The PDK used here is IHP SG13G2 with a modified .lib file: the timing, capacitance and power values were changed, while the .lef, .gds and wire RC files are unchanged. All results below are for the modified .lib, and differ from what the original PDK gives.

`src/rtl/condlogic_mc.sv`:
```
// condlogic_mc -- conditional-execution unit for the multicycle ARM controller.
//
// Evaluates the held instruction's condition field against the architectural
// NZCV flags (stored here), gates the FSM's write requests with the condition
// captured one cycle earlier, and keeps two wrapping debug counters.
//
// Ports:
//   clk       in   system clock, rising edge
//   reset     in   asynchronous active-low reset
//   Cond      in   [3:0] Instr[31:28] of the held instruction
//   ALUFlags  in   [3:0] {N,Z,C,V} from the ALU this cycle
//   FlagW     in   [1:0] [1] update N,Z ; [0] update C,V
//   PCS       in   instruction writes PC
//   NextPC    in   fetch-cycle PC increment (ungated)
//   RegW      in   register-write request
//   MemW      in   memory-write request
//   IRWrite   in   fetch strobe
//   PCWrite   out  gated PC enable
//   RegWrite  out  gated register-file write
//   MemWrite  out  gated memory write
//   CondEx    out  combinational condition result
//   Flags     out  [3:0] architectural {N,Z,C,V}
//   FetchCnt  out  [CNT_W-1:0] fetches since reset (wraps)
//   SkipCnt   out  [CNT_W-1:0] condition-failed instructions (wraps)

module condlogic_mc #(
   parameter int CNT_W = 16
) (
   input  logic             clk,
   input  logic             reset,
   input  logic [3:0]       Cond,
   input  logic [3:0]       ALUFlags,
   input  logic [1:0]       FlagW,
   input  logic             PCS,
   input  logic             NextPC,
   input  logic             RegW,
   input  logic             MemW,
   input  logic             IRWrite,
   output logic             PCWrite,
   output logic             RegWrite,
   output logic             MemWrite,
   output logic             CondEx,
   output logic [3:0]       Flags,
   output logic [CNT_W-1:0] FetchCnt,
   output logic [CNT_W-1:0] SkipCnt
);

   logic [3:0]       flags_reg;
   logic             cond_ex_delayed_reg;
   logic             dec_pend_reg;
   logic [CNT_W-1:0] fetch_cnt_reg;
   logic [CNT_W-1:0] skip_cnt_reg;
   logic             cond_ex;

   logic flag_n, flag_z, flag_c, flag_v, ge;
   assign flag_n = flags_reg[3];
   assign flag_z = flags_reg[2];
   assign flag_c = flags_reg[1];
   assign flag_v = flags_reg[0];
   assign ge     = (flag_n == flag_v);

   always_comb begin
      cond_ex = 1'b1;
      case (Cond)
         4'b0000: cond_ex = flag_z;
         4'b0001: cond_ex = ~flag_z;
         4'b0010: cond_ex = flag_c;
         4'b0011: cond_ex = ~flag_c;
         4'b0100: cond_ex = flag_n;
         4'b0101: cond_ex = ~flag_n;
         4'b0110: cond_ex = flag_v;
         4'b0111: cond_ex = ~flag_v;
         4'b1000: cond_ex = flag_c & ~flag_z;
         4'b1001: cond_ex = ~flag_c | flag_z;
         4'b1010: cond_ex = ge;
         4'b1011: cond_ex = ~ge;
         4'b1100: cond_ex = ~flag_z & ge;
         4'b1101: cond_ex = flag_z | ~ge;
         default: cond_ex = 1'b1;   // AL and 1111 both unconditional
      endcase
   end

   // Flag halves update independently; a failed condition blocks both.
   always_ff @(posedge clk or negedge reset) begin
      if (!reset) begin
         flags_reg <= 4'b0000;
      end else begin
         if (FlagW[1] && cond_ex) flags_reg[3:2] <= ALUFlags[3:2];
         if (FlagW[0] && cond_ex) flags_reg[1:0] <= ALUFlags[1:0];
      end
   end

   // The decode-cycle condition is held here so later multicycle states keep
   // using it even after the same instruction has rewritten the flags.
   always_ff @(posedge clk or negedge reset) begin
      if (!reset) begin
         cond_ex_delayed_reg <= 1'b0;
         dec_pend_reg        <= 1'b0;
      end else begin
         cond_ex_delayed_reg <= cond_ex;
         dec_pend_reg        <= IRWrite;   // back-to-back fetches keep it set
      end
   end

   always_ff @(posedge clk or negedge reset) begin
      if (!reset) begin
         fetch_cnt_reg <= '0;
         skip_cnt_reg  <= '0;
      end else begin
         if (IRWrite)
            fetch_cnt_reg <= fetch_cnt_reg + 1'b1;
         if (dec_pend_reg && !cond_ex)
            skip_cnt_reg <= skip_cnt_reg + 1'b1;
      end
   end

   // NextPC is deliberately ungated: the fetch increment happens regardless.
   assign PCWrite  = (PCS & cond_ex_delayed_reg) | NextPC;
   assign RegWrite = RegW & cond_ex_delayed_reg;
   assign MemWrite = MemW & cond_ex_delayed_reg;
   assign CondEx   = cond_ex;
   assign Flags    = flags_reg;
   assign FetchCnt = fetch_cnt_reg;
   assign SkipCnt  = skip_cnt_reg;

endmodule

```
`config.mk`:
```
export PLATFORM = ihp-sg13g2
export DESIGN_NAME = condlogic_mc
export DESIGN_NICKNAME = d
export VERILOG_FILES = /design/src/rtl/condlogic_mc.sv
export SDC_FILE = /design/constraint.sdc
export NUM_CORES = 1
export LEC_CHECK = 0
export BUFFER_PORTS_ARGS = -buffer_cell sg13g2_buf_4
export CORE_ASPECT_RATIO = 1.2
export CORE_MARGIN = 20
export CORE_UTILIZATION = 45
export DETAILED_ROUTE_END_ITERATION = 10
export LIB_FILES = /design/modified/sg13g2_stdcell_typ_1p20V_25C.lib
export PLACE_DENSITY_LB_ADDON = 0.08
export SYNTH_ARGS = -nofsm -noshare
export SYNTH_HDL_FRONTEND = slang
export SYNTH_SLANG_ARGS = --single-unit
```
`constraint.sdc`:
```
create_clock -name clk -period 2.5 [get_ports clk]
set_clock_uncertainty 0.2 [all_clocks]
set_input_delay 0.125 -clock clk [delete_from_list [all_inputs] [get_ports clk]]
set_output_delay 0.125 -clock clk [all_outputs]
set_load 0.02 [all_outputs]
```
`ihp-sg13g2_excerpts/config.mk`:
```
# Some lines of ihp-sg13g2/config.mk
# The design's config.mk overrides what is set with ?=.
export DONT_USE_CELLS += \
sg13g2_lgcp_1 \
sg13g2_sighold \
sg13g2_slgcp_1 \
sg13g2_dfrbp_2
export CORE_MARGIN ?= 17.5
export PLACE_DENSITY ?= 0.65
export MIN_ROUTING_LAYER    ?= Metal2
export MAX_ROUTING_LAYER    ?= Metal5
```
`ihp-sg13g2_excerpts/tech.lef`:
```
# Some lines of ihp-sg13g2/lef/sg13g2_tech.lef
LAYER Metal2
  TYPE ROUTING ;
  DIRECTION VERTICAL ;
  PITCH 0.48 ;
  WIDTH 0.20 ;
END Metal2
LAYER Metal3
  TYPE ROUTING ;
  DIRECTION HORIZONTAL ;
  PITCH 0.42 ;
  WIDTH 0.20 ;
END Metal3
LAYER Metal4
  TYPE ROUTING ;
  DIRECTION VERTICAL ;
  PITCH 0.48 ;
  WIDTH 0.20 ;
END Metal4
LAYER Metal5
  TYPE ROUTING ;
  DIRECTION HORIZONTAL ;
  PITCH 0.42 ;
  WIDTH 0.20 ;
END Metal5
# Some lines of ihp-sg13g2/lef/sg13g2_stdcell.lef
SITE CoreSite
  CLASS CORE ;
  SIZE 0.48 BY 3.78 ;
END CoreSite
```
`ihp-sg13g2_excerpts/setRC.tcl`:
```
# Some lines of ihp-sg13g2/setRC.tcl
# kohm/um and pF/um, for estimates until the routed wires are extracted.
set_layer_rc -layer Metal2 -resistance 2.53519E-03 -capacitance 1.69121E-04
set_layer_rc -layer Metal3 -resistance 1.54329E-03 -capacitance 1.82832E-04
set_layer_rc -layer Metal4 -resistance 6.31424E-04 -capacitance 1.66454E-04
set_layer_rc -layer Metal5 -resistance 6.84051E-04 -capacitance 8.57431E-05
set_wire_rc -signal -resistance 2.07259E-03 -capacitance 1.73072E-04
set_wire_rc -clock -resistance 2.48603E-03 -capacitance 1.44812E-04
```
`ihp-sg13g2_excerpts/modified/cells.lib`:
```
/* Modified .lib (not the original IHP SG13G2 values) */
/* An excerpt, not the whole library; the values are the modified ones that the flow read. It holds,
   for a selection of cell families, the type with the most total area after synthesis. It also
   covers part of the worst setup path after layout. Some of that path's arcs have their delay
   table, with only the index points near the path's slews and loads. Where several tables fit an
   arc's edges, the slowest sets its delay; tables that set no delay on this path are left out.
   Further tables are examples, with their first few index points only. Other cells, attributes and
   tables are omitted. */
/* /design/modified/sg13g2_stdcell_typ_1p20V_25C.lib (modified) */
library (sg13g2_stdcell_typ_1p20V_25C) {
  delay_model : table_lookup;
  capacitive_load_unit (1,pf);
  leakage_power_unit : "1pW";
  time_unit : "1ns";
  voltage_unit : "1V";
  nom_voltage : 1.2;
  power_lut_template (POWER_7x7ds1) {
    variable_1 : input_transition_time;
    variable_2 : total_output_net_capacitance;
  }
  lu_table_template (TIMING_DELAY_7x7ds1) {
    variable_1 : input_net_transition;
    variable_2 : total_output_net_capacitance;
  }
  power_lut_template (passive_POWER_7x1ds1) {
    variable_1 : input_transition_time;
  }
  cell (sg13g2_a21o_1) {
    area : 12.7008;
    cell_leakage_power : 153.547;
    pin (X) {
      direction : "output";
      function : "((A1*A2)+B1)";
      timing () {
        related_pin : "A1";
        timing_sense : positive_unate;
        timing_type : combinational;
        cell_rise (TIMING_DELAY_7x7ds1) {
          index_1 ("0.0186, 0.0966");
          index_2 ("0.001, 0.0234, 0.039");
          values ( \
            "0.132461, 0.248394, 0.320576", \
            "0.191295, 0.307433, 0.37958" \
          );
        }
      }
    }
    pin (A1) {
      direction : "input";
      capacitance : 0.00250017;
    }
    pin (A2) {
      direction : "input";
      capacitance : 0.00258275;
    }
    pin (B1) {
      direction : "input";
      capacitance : 0.0024211;
    }
  }
  cell (sg13g2_and4_1) {
    area : 14.5152;
    cell_leakage_power : 86.5881;
    pin (X) {
      direction : "output";
      function : "(A*B*C*D)";
    }
    pin (A) {
      direction : "input";
      capacitance : 0.00177733;
    }
    pin (B) {
      direction : "input";
      capacitance : 0.00187184;
    }
    pin (C) {
      direction : "input";
      capacitance : 0.00186839;
    }
    pin (D) {
      direction : "input";
      capacitance : 0.00187436;
    }
  }
  cell (sg13g2_and4_2) {
    area : 16.3296;
    pin (X) {
      direction : "output";
      function : "(A*B*C*D)";
      timing () {
        related_pin : "D";
        timing_sense : positive_unate;
        timing_type : combinational;
        cell_rise (TIMING_DELAY_7x7ds1) {
          index_1 ("0.174, 0.3294");
          index_2 ("0.001, 0.0468");
          values ( \
            "0.403877, 0.589107", \
            "0.467739, 0.657712" \
          );
        }
      }
    }
    pin (A) {
      direction : "input";
      capacitance : 0.00178025;
    }
    pin (B) {
      direction : "input";
      capacitance : 0.00186944;
    }
    pin (C) {
      direction : "input";
      capacitance : 0.00186779;
    }
    pin (D) {
      direction : "input";
      capacitance : 0.00187282;
    }
  }
  cell (sg13g2_buf_16) {
    area : 45.36;
    pin (X) {
      direction : "output";
      function : "A";
      timing () {
        related_pin : "A";
        timing_sense : positive_unate;
        timing_type : combinational;
        cell_fall (TIMING_DELAY_7x7ds1) {
          index_1 ("0.0186, 0.0966, 0.174");
          index_2 ("0.001, 0.3744, 0.624");
          values ( \
            "0.116777, 0.239686, 0.305827", \
            "0.18529, 0.310593, 0.376571", \
            "0.23078, 0.35986, 0.426061" \
          );
        }
      }
    }
    pin (A) {
      direction : "input";
      capacitance : 0.0158564;
    }
  }
  cell (sg13g2_buf_8) {
    area : 23.5872;
    cell_leakage_power : 491.81;
    pin (X) {
      direction : "output";
      function : "A";
    }
    pin (A) {
      direction : "input";
      capacitance : 0.00796618;
    }
  }
  cell (sg13g2_dfrbpq_1) {
    area : 48.9888;
    cell_leakage_power : 469.675;
    pin (Q) {
      direction : "output";
      function : "IQ";
    }
    pin (CLK) {
      direction : "input";
      capacitance : 0.00288047;
      internal_power () {
        rise_power (passive_POWER_7x1ds1) {
          index_1 ("0.0186, 0.0966");
          values ( \
            "0.0122619, 0.0118332" \
          );
        }
      }
    }
    pin (D) {
      direction : "input";
      capacitance : 0.0014764;
    }
    pin (RESET_B) {
      direction : "input";
      capacitance : 0.00529013;
    }
    ff (IQ,IQN) {
      clear : "RESET_B'";
      clocked_on : "CLK";
      next_state : "D";
    }
  }
  cell (sg13g2_dfrbpq_2) {
    area : 50.8032;
    pin (Q) {
      direction : "output";
      function : "IQ";
      timing () {
        related_pin : "CLK";
        timing_sense : non_unate;
        timing_type : rising_edge;
        cell_fall (TIMING_DELAY_7x7ds1) {
          index_1 ("0.0186, 0.0966");
          index_2 ("0.001, 0.0468");
          values ( \
            "0.290225, 0.398754", \
            "0.355609, 0.464013" \
          );
        }
      }
    }
    pin (CLK) {
      direction : "input";
      capacitance : 0.00289022;
    }
    pin (D) {
      direction : "input";
      capacitance : 0.00148021;
    }
    pin (RESET_B) {
      direction : "input";
      capacitance : 0.00533595;
    }
    ff (IQ,IQN) {
      clear : "RESET_B'";
      clocked_on : "CLK";
      next_state : "D";
    }
  }
  cell (sg13g2_inv_1) {
    area : 5.4432;
    cell_leakage_power : 48.5125;
    pin (Y) {
      direction : "output";
      function : "!(A)";
    }
    pin (A) {
      direction : "input";
      capacitance : 0.0025807;
    }
  }
  cell (sg13g2_inv_4) {
    area : 10.8864;
    pin (Y) {
      direction : "output";
      function : "!(A)";
      timing () {
        related_pin : "A";
        timing_sense : negative_unate;
        timing_type : combinational;
        cell_fall (TIMING_DELAY_7x7ds1) {
          index_1 ("0.0186, 0.0966, 0.174, 0.3294");
          index_2 ("0.001, 0.0936");
          values ( \
            "0.0279751, 0.124037", \
            "0.0550061, 0.202404", \
            "0.0686863, 0.260798", \
            "0.0857503, 0.348223" \
          );
        }
      }
    }
    pin (A) {
      direction : "input";
      capacitance : 0.010099;
    }
  }
  cell (sg13g2_mux2_1) {
    area : 18.144;
    cell_leakage_power : 118.243;
    pin (X) {
      direction : "output";
      function : "(!S*A0)+(S*A1)";
      timing () {
        related_pin : "A0";
        timing_sense : positive_unate;
        timing_type : combinational;
        cell_fall (TIMING_DELAY_7x7ds1) {
          index_1 ("0.0186, 0.0966");
          index_2 ("0.001, 0.0234");
          values ( \
            "0.156468, 0.276302", \
            "0.207341, 0.328929" \
          );
        }
      }
    }
    pin (A0) {
      direction : "input";
      capacitance : 0.00219663;
    }
    pin (A1) {
      direction : "input";
      capacitance : 0.00227884;
    }
    pin (S) {
      direction : "input";
      capacitance : 0.00398974;
    }
  }
  cell (sg13g2_nand3_1) {
    area : 9.072;
    cell_leakage_power : 44.4642;
    pin (Y) {
      direction : "output";
      function : "!(A*B*C)";
      timing () {
        related_pin : "A";
        timing_sense : negative_unate;
        timing_type : combinational;
        cell_rise (TIMING_DELAY_7x7ds1) {
          index_1 ("0.0186, 0.0966");
          index_2 ("0.001, 0.0234, 0.039");
          values ( \
            "0.0292052, 0.101901, 0.151194", \
            "0.0561954, 0.1509, 0.201777" \
          );
        }
      }
      internal_power () {
        related_pin : "C";
        rise_power (POWER_7x7ds1) {
          index_1 ("0.0186, 0.0966, 0.174");
          index_2 ("0.001, 0.0234");
          values ( \
            "0.00360897, 0.00362726", \
            "0.00328318, 0.00346354", \
            "0.00337508, 0.00337698" \
          );
        }
      }
    }
    pin (A) {
      direction : "input";
      capacitance : 0.00293737;
    }
    pin (B) {
      direction : "input";
      capacitance : 0.00306968;
    }
    pin (C) {
      direction : "input";
      capacitance : 0.00303875;
    }
  }
  cell (sg13g2_nor3_1) {
    area : 9.072;
    cell_leakage_power : 96.9858;
    pin (Y) {
      direction : "output";
      function : "!(A+B+C)";
      timing () {
        related_pin : "A";
        timing_sense : negative_unate;
        timing_type : combinational;
        cell_rise (TIMING_DELAY_7x7ds1) {
          index_1 ("0.0186, 0.0966");
          index_2 ("0.001, 0.0234");
          values ( \
            "0.0859786, 0.308674", \
            "0.114621, 0.339342" \
          );
        }
      }
    }
    pin (A) {
      direction : "input";
      capacitance : 0.00280021;
    }
    pin (B) {
      direction : "input";
      capacitance : 0.0028107;
    }
    pin (C) {
      direction : "input";
      capacitance : 0.00269585;
    }
  }
  cell (sg13g2_o21ai_1) {
    area : 9.072;
    cell_leakage_power : 70.9184;
    pin (Y) {
      direction : "output";
      function : "!((A1+A2)*B1)";
      timing () {
        related_pin : "A2";
        timing_sense : negative_unate;
        timing_type : combinational;
        cell_rise (TIMING_DELAY_7x7ds1) {
          index_1 ("0.0186, 0.0966");
          index_2 ("0.001, 0.0234");
          values ( \
            "0.111704, 0.413255", \
            "0.167884, 0.481305" \
          );
        }
      }
    }
    pin (A1) {
      direction : "input";
      capacitance : 0.00313554;
    }
    pin (A2) {
      direction : "input";
      capacitance : 0.00310676;
    }
    pin (B1) {
      direction : "input";
      capacitance : 0.00298496;
    }
  }
  cell (sg13g2_or4_1) {
    area : 14.5152;
    cell_leakage_power : 91.8407;
    pin (X) {
      direction : "output";
      function : "(A+B+C+D)";
      timing () {
        related_pin : "A";
        timing_sense : positive_unate;
        timing_type : combinational;
        cell_rise (TIMING_DELAY_7x7ds1) {
          index_1 ("0.0186, 0.0966, 0.174");
          index_2 ("0.001, 0.0234, 0.039");
          values ( \
            "0.0817355, 0.166001, 0.219465", \
            "0.133862, 0.217943, 0.271425", \
            "0.169883, 0.255458, 0.308745" \
          );
        }
      }
    }
    pin (A) {
      direction : "input";
      capacitance : 0.00230319;
    }
    pin (B) {
      direction : "input";
      capacitance : 0.00222246;
    }
    pin (C) {
      direction : "input";
      capacitance : 0.00219331;
    }
    pin (D) {
      direction : "input";
      capacitance : 0.00212024;
    }
  }
  cell (sg13g2_xnor2_1) {
    area : 14.5152;
    cell_leakage_power : 105.174;
    pin (Y) {
      direction : "output";
      function : "!(A^B)";
      internal_power () {
        related_pin : "B";
        rise_power (POWER_7x7ds1) {
          index_1 ("0.0186, 0.0966, 0.174");
          index_2 ("0.001, 0.0234");
          values ( \
            "0.0143184, 0.0142589", \
            "0.0137114, 0.0139952", \
            "0.0137215, 0.0140203" \
          );
        }
      }
    }
    pin (A) {
      direction : "input";
      capacitance : 0.004385;
    }
    pin (B) {
      direction : "input";
      capacitance : 0.00396888;
    }
  }
  cell (sg13g2_xor2_1) {
    area : 14.5152;
    pin (X) {
      direction : "output";
      function : "(A^B)";
      timing () {
        related_pin : "B";
        timing_sense : positive_unate;
        timing_type : combinational;
        when : "!A";
        cell_fall (TIMING_DELAY_7x7ds1) {
          index_1 ("0.0186, 0.0966, 0.174");
          index_2 ("0.001, 0.0234, 0.039");
          values ( \
            "0.104444, 0.18302, 0.228416", \
            "0.14471, 0.225149, 0.270934", \
            "0.172129, 0.254592, 0.300925" \
          );
        }
      }
    }
    pin (A) {
      direction : "input";
      capacitance : 0.00448131;
    }
    pin (B) {
      direction : "input";
      capacitance : 0.00400578;
    }
  }
}
```
# results with the modified .lib
---- Cells and area after synthesis, for the excerpt's cell types ----
cells by type
  library cell      count  total area (sq um)
  dfrbpq_1          38     1861.6
  xnor2_1           25     362.9
  xor2_1            12     174.2
  nand3_1           14     127.0
  and4_1            8      116.1
  mux2_1            6      108.9
  nor3_1            5      45.4
  inv_1             8      43.5
  buf_8             1      23.6
  o21ai_1           2      18.1
  or4_1             1      14.5
  a21o_1            1      12.7
  other types (10)  34     301.2
  all cells         155    3209.6

---- Slew, load and delay along the final worst setup path ----
Extracted parasitics: loads include the wires, and delays are computed at the effective capacitance, not at the whole load.
launch
  kind .................................... register -> output
  launch clock arrival .................... 0.4525 ns
arc by arc
  library cell  arc     edge in and out  input wire delay (ns)  input transition (ns)  output load (pF)  cell delay (ns)
  dfrbpq_2      CLK->Q  rise->fall       0.0000                 0.0816                 0.0170            0.3807
  xor2_1        B->X    fall->fall       0.0004                 0.0676                 0.0032            0.1378
  mux2_1        A0->X   fall->fall       0.0000                 0.0655                 0.0089            0.2297
  o21ai_1       A2->Y   fall->rise       0.0001                 0.0818                 0.0067            0.2361
  and4_2        D->X    rise->rise       0.0001                 0.2021                 0.0220            0.5005
  inv_4         A->Y    rise->fall       0.0003                 0.1446                 0.0140            0.0881
  buf_8         A->X    fall->fall       0.0002                 0.0611                 0.0196            0.1663
  buf_16        A->X    fall->fall       0.0002                 0.0446                 0.0231            0.1468
end of the path
  arrival time ............................ 2.3400 ns
  data required time ...................... 2.1750 ns
  slack ................................... -0.1650 ns

# results with the modified .lib
==> qor.txt <==
Worst r2r src: Flags[3]
Place WS: -0.1072 ns
Worst setup path startpoint: Flags[3]
Failing checks: setup timing
Area growth syn-to-layout: 45.73%
Final min period: 2.665 ns
# rows: 23
Num tapcells: 0
Final setup violation count: 18
Seq/Total Area, Yosys: 0.5800
Number of synthesized register bits: 38
Final setup margin: -0.1650 ns
Least-Margin Pin Slew: 0.4401 ns
WHS Endpoint: FetchCnt[3]
Required time of the critical path: 2.17 ns
Most frequent cells in the layout: buf_4, dfrbpq_1, buf_1, xnor2_1, nand3_1
HPWL after detailed placement: 4998 um
Worst Reg-to-Reg Cells: 8
Hold path depth: 4
Arrival @ worst endpoint: 2.34 ns
Crit Path Class: reg2out
DP Cell Count: 222
Most common cell after layout, fill and taps aside: buf_4
CTS Sinks: 38
Synth Net Count: 172
Total track usage: 0.05889
Vias in the first global route: 1,513
R2R Setup Slk: -0.12 ns
H-tree lvl count: 3
Outcome: finished with violations
Die span in y: 132.5 um
Initial antenna violation count: 0
Largest fanout on the critical path: 3
Synth top area share: 0.5800
Total negative slack: -1.162 ns
Reg2reg end: Flags[2]
Starting Density: 0.4807
Cells after synthesis: 155
Fmax: 375.2 MHz
Synth Cell Area: 3210 um^2
Final hold viol count: 0
Relative slew margins: 0.8245
Yosys top cell by area: dfrbpq_1
Slew Limit Fails: 0
Worst-Skew Late Latency: 0.46 ns
RSZ-0062 raised after global routing: yes
Footprint of the multi-input gates: 1261 um^2
Drc violations: 0
Antenna diodes: 0
Final period utilization: 1.066
Dpl cell area: 4093 um^2
Synth warn: 1
HP Class: in2reg
IO Pins: 57
Final WL: 6462 um
CTS Buffer Depth: 2
FF+latch area: 1872 um^2
Port Buffers: 56
Clock tree root buffer cell: buf_4
Post-DR vias/cell: 5.538
Non-filler cells, final: 260
Antenna viol nets, final: 0
CTS tree: done
Worst setup SP type: flip-flop
Nets@finish: 272
Fin area: 4678 um^2
Core ar.: 6677 um^2
Num CTS Buffers: 9
VDD IR max: 6.189 mV
Fillers: 303
Overflow after GRT: 0
Chip Width: 117.1 um
Die ar.: 15,520 um^2
PD cells: 548.2 nW/um^2
Initial DRC Count: 107
Post-synthesis cell type count: 22
First-pass GRT wire length: 10,040 um
Max_cap viols: 0
Mean Syn Cell Area: 20.71 um^2
Initial DRT Pass Iterations: 4
Largest cells by area after synthesis: dfrbpq_1, xnor2_1, xor2_1, nand3_1, and4_1
Max-fanout violation count: 0
Via count of the routed design: 1,440
Largest net degree at the start of global routing: 9
Reg clk slew, reported paths: 0.08 ns
Design Power: 2.564 mW
Setup crit end kind: output port
Share of layout cells above drive strength 1: 0.3231
Post-DR wirelength/cell: 24.85 um
Hold Path Origin: IRWrite
Gpl congestion: 0.5340
Leakage power: 110.3 nW
==> how the worst max path moves through the flow <==
stage                   endpoint  slack (ns)  cells past startpoint
global route              CondEx       -0.31                      7
floorplan           FetchCnt[15]      -0.002                      7
detailed placement   SkipCnt[15]       -0.11                      8
CTS                       CondEx       -0.11                      7
global placement     SkipCnt[15]      -0.009                      8
finish                    CondEx       -0.17                      7
==> cells by family after synthesis <==
group	after synthesis	synth area share
AND/OR/NAND/NOR	57	0.1752
flip-flops	38	0.5800
XOR/XNOR	37	0.1673
buffers and inverters	13	0.03053
multiplexers	6	0.03392
AO/OA/AOI/OAI	4	0.01299
==> synthesized netlist by cell type (all sizes together) <==
| library cell | n |
|---|---|
| dfrbpq | 38 |
| xnor2 | 25 |
| nand3 | 14 |
| xor2 | 12 |
| nand2 | 9 |
| nand4 | 9 |
| and4 | 8 |
| inv | 8 |
| mux2 | 6 |
| buf | 5 |
| nor3 | 5 |
| and2 | 4 |
| nor2 | 4 |
| o21ai | 2 |
| a21o | 1 |
| a22oi | 1 |
| and3 | 1 |
| nand2b | 1 |
| or2 | 1 |
| or4 | 1 |
==> what timing repair did <==
| item | CTS | global route |
|---|---|---|
| setup endpoints to repair | 19 | 27 |
| gates resized for setup | 11 | 9 |
| pin swaps | 3 | 6 |
| hold endpoints to repair | 13 | 2 |
| setup buffers | 4 | 8 |
| hold buffers | 10 | 1 |
==> critical path: stages, from the launching register on <==
cell and delay (ns):
dfrbpq_2 0.38, xor2_1 0.14, mux2_1 0.23, o21ai_1 0.24
and4_2 0.50, inv_4 0.09, buf_8 0.17, buf_16 0.15
==> metal layers <==
metal / GRT usage / vias up / routed length (um)
Metal3: 0.09041 / 14 / 2849
Metal1: - / 765 / -
Metal4: 0 / 0 / 48
Metal2: 0.1534 / 661 / 3564
Metal5: 0 / - / 0
==> layout make-up <==
type | instances | share of cell area
sequential | 38 | 0.4003
timing repair buffer | 94 | 0.2777
multi-input combinational | 104 | 0.2696
clock buffer | 16 | 0.04189
inverter | 8 | 0.01047
==> through the flow <==
stage	util	hold slack, ns
after floorplan	-	-0.01892
after global placement	0.6130	0.1299
after detailed placement	0.6130	0.1356
after CTS	0.6821	0.2977
after global routing	0.7005	0.04877
final	0.7005	0.05985
==> where the power goes <==
| part | total (mW) | internal (mW) | switching, mW |
|---|---|---|---|
| Sequential | 1.20 | 1.12 | 0.0755 |
| Clock | 0.463 | 0.321 | 0.142 |
| Combinational | 0.902 | 0.636 | 0.265 |
Power figures use the tool's default switching activity.
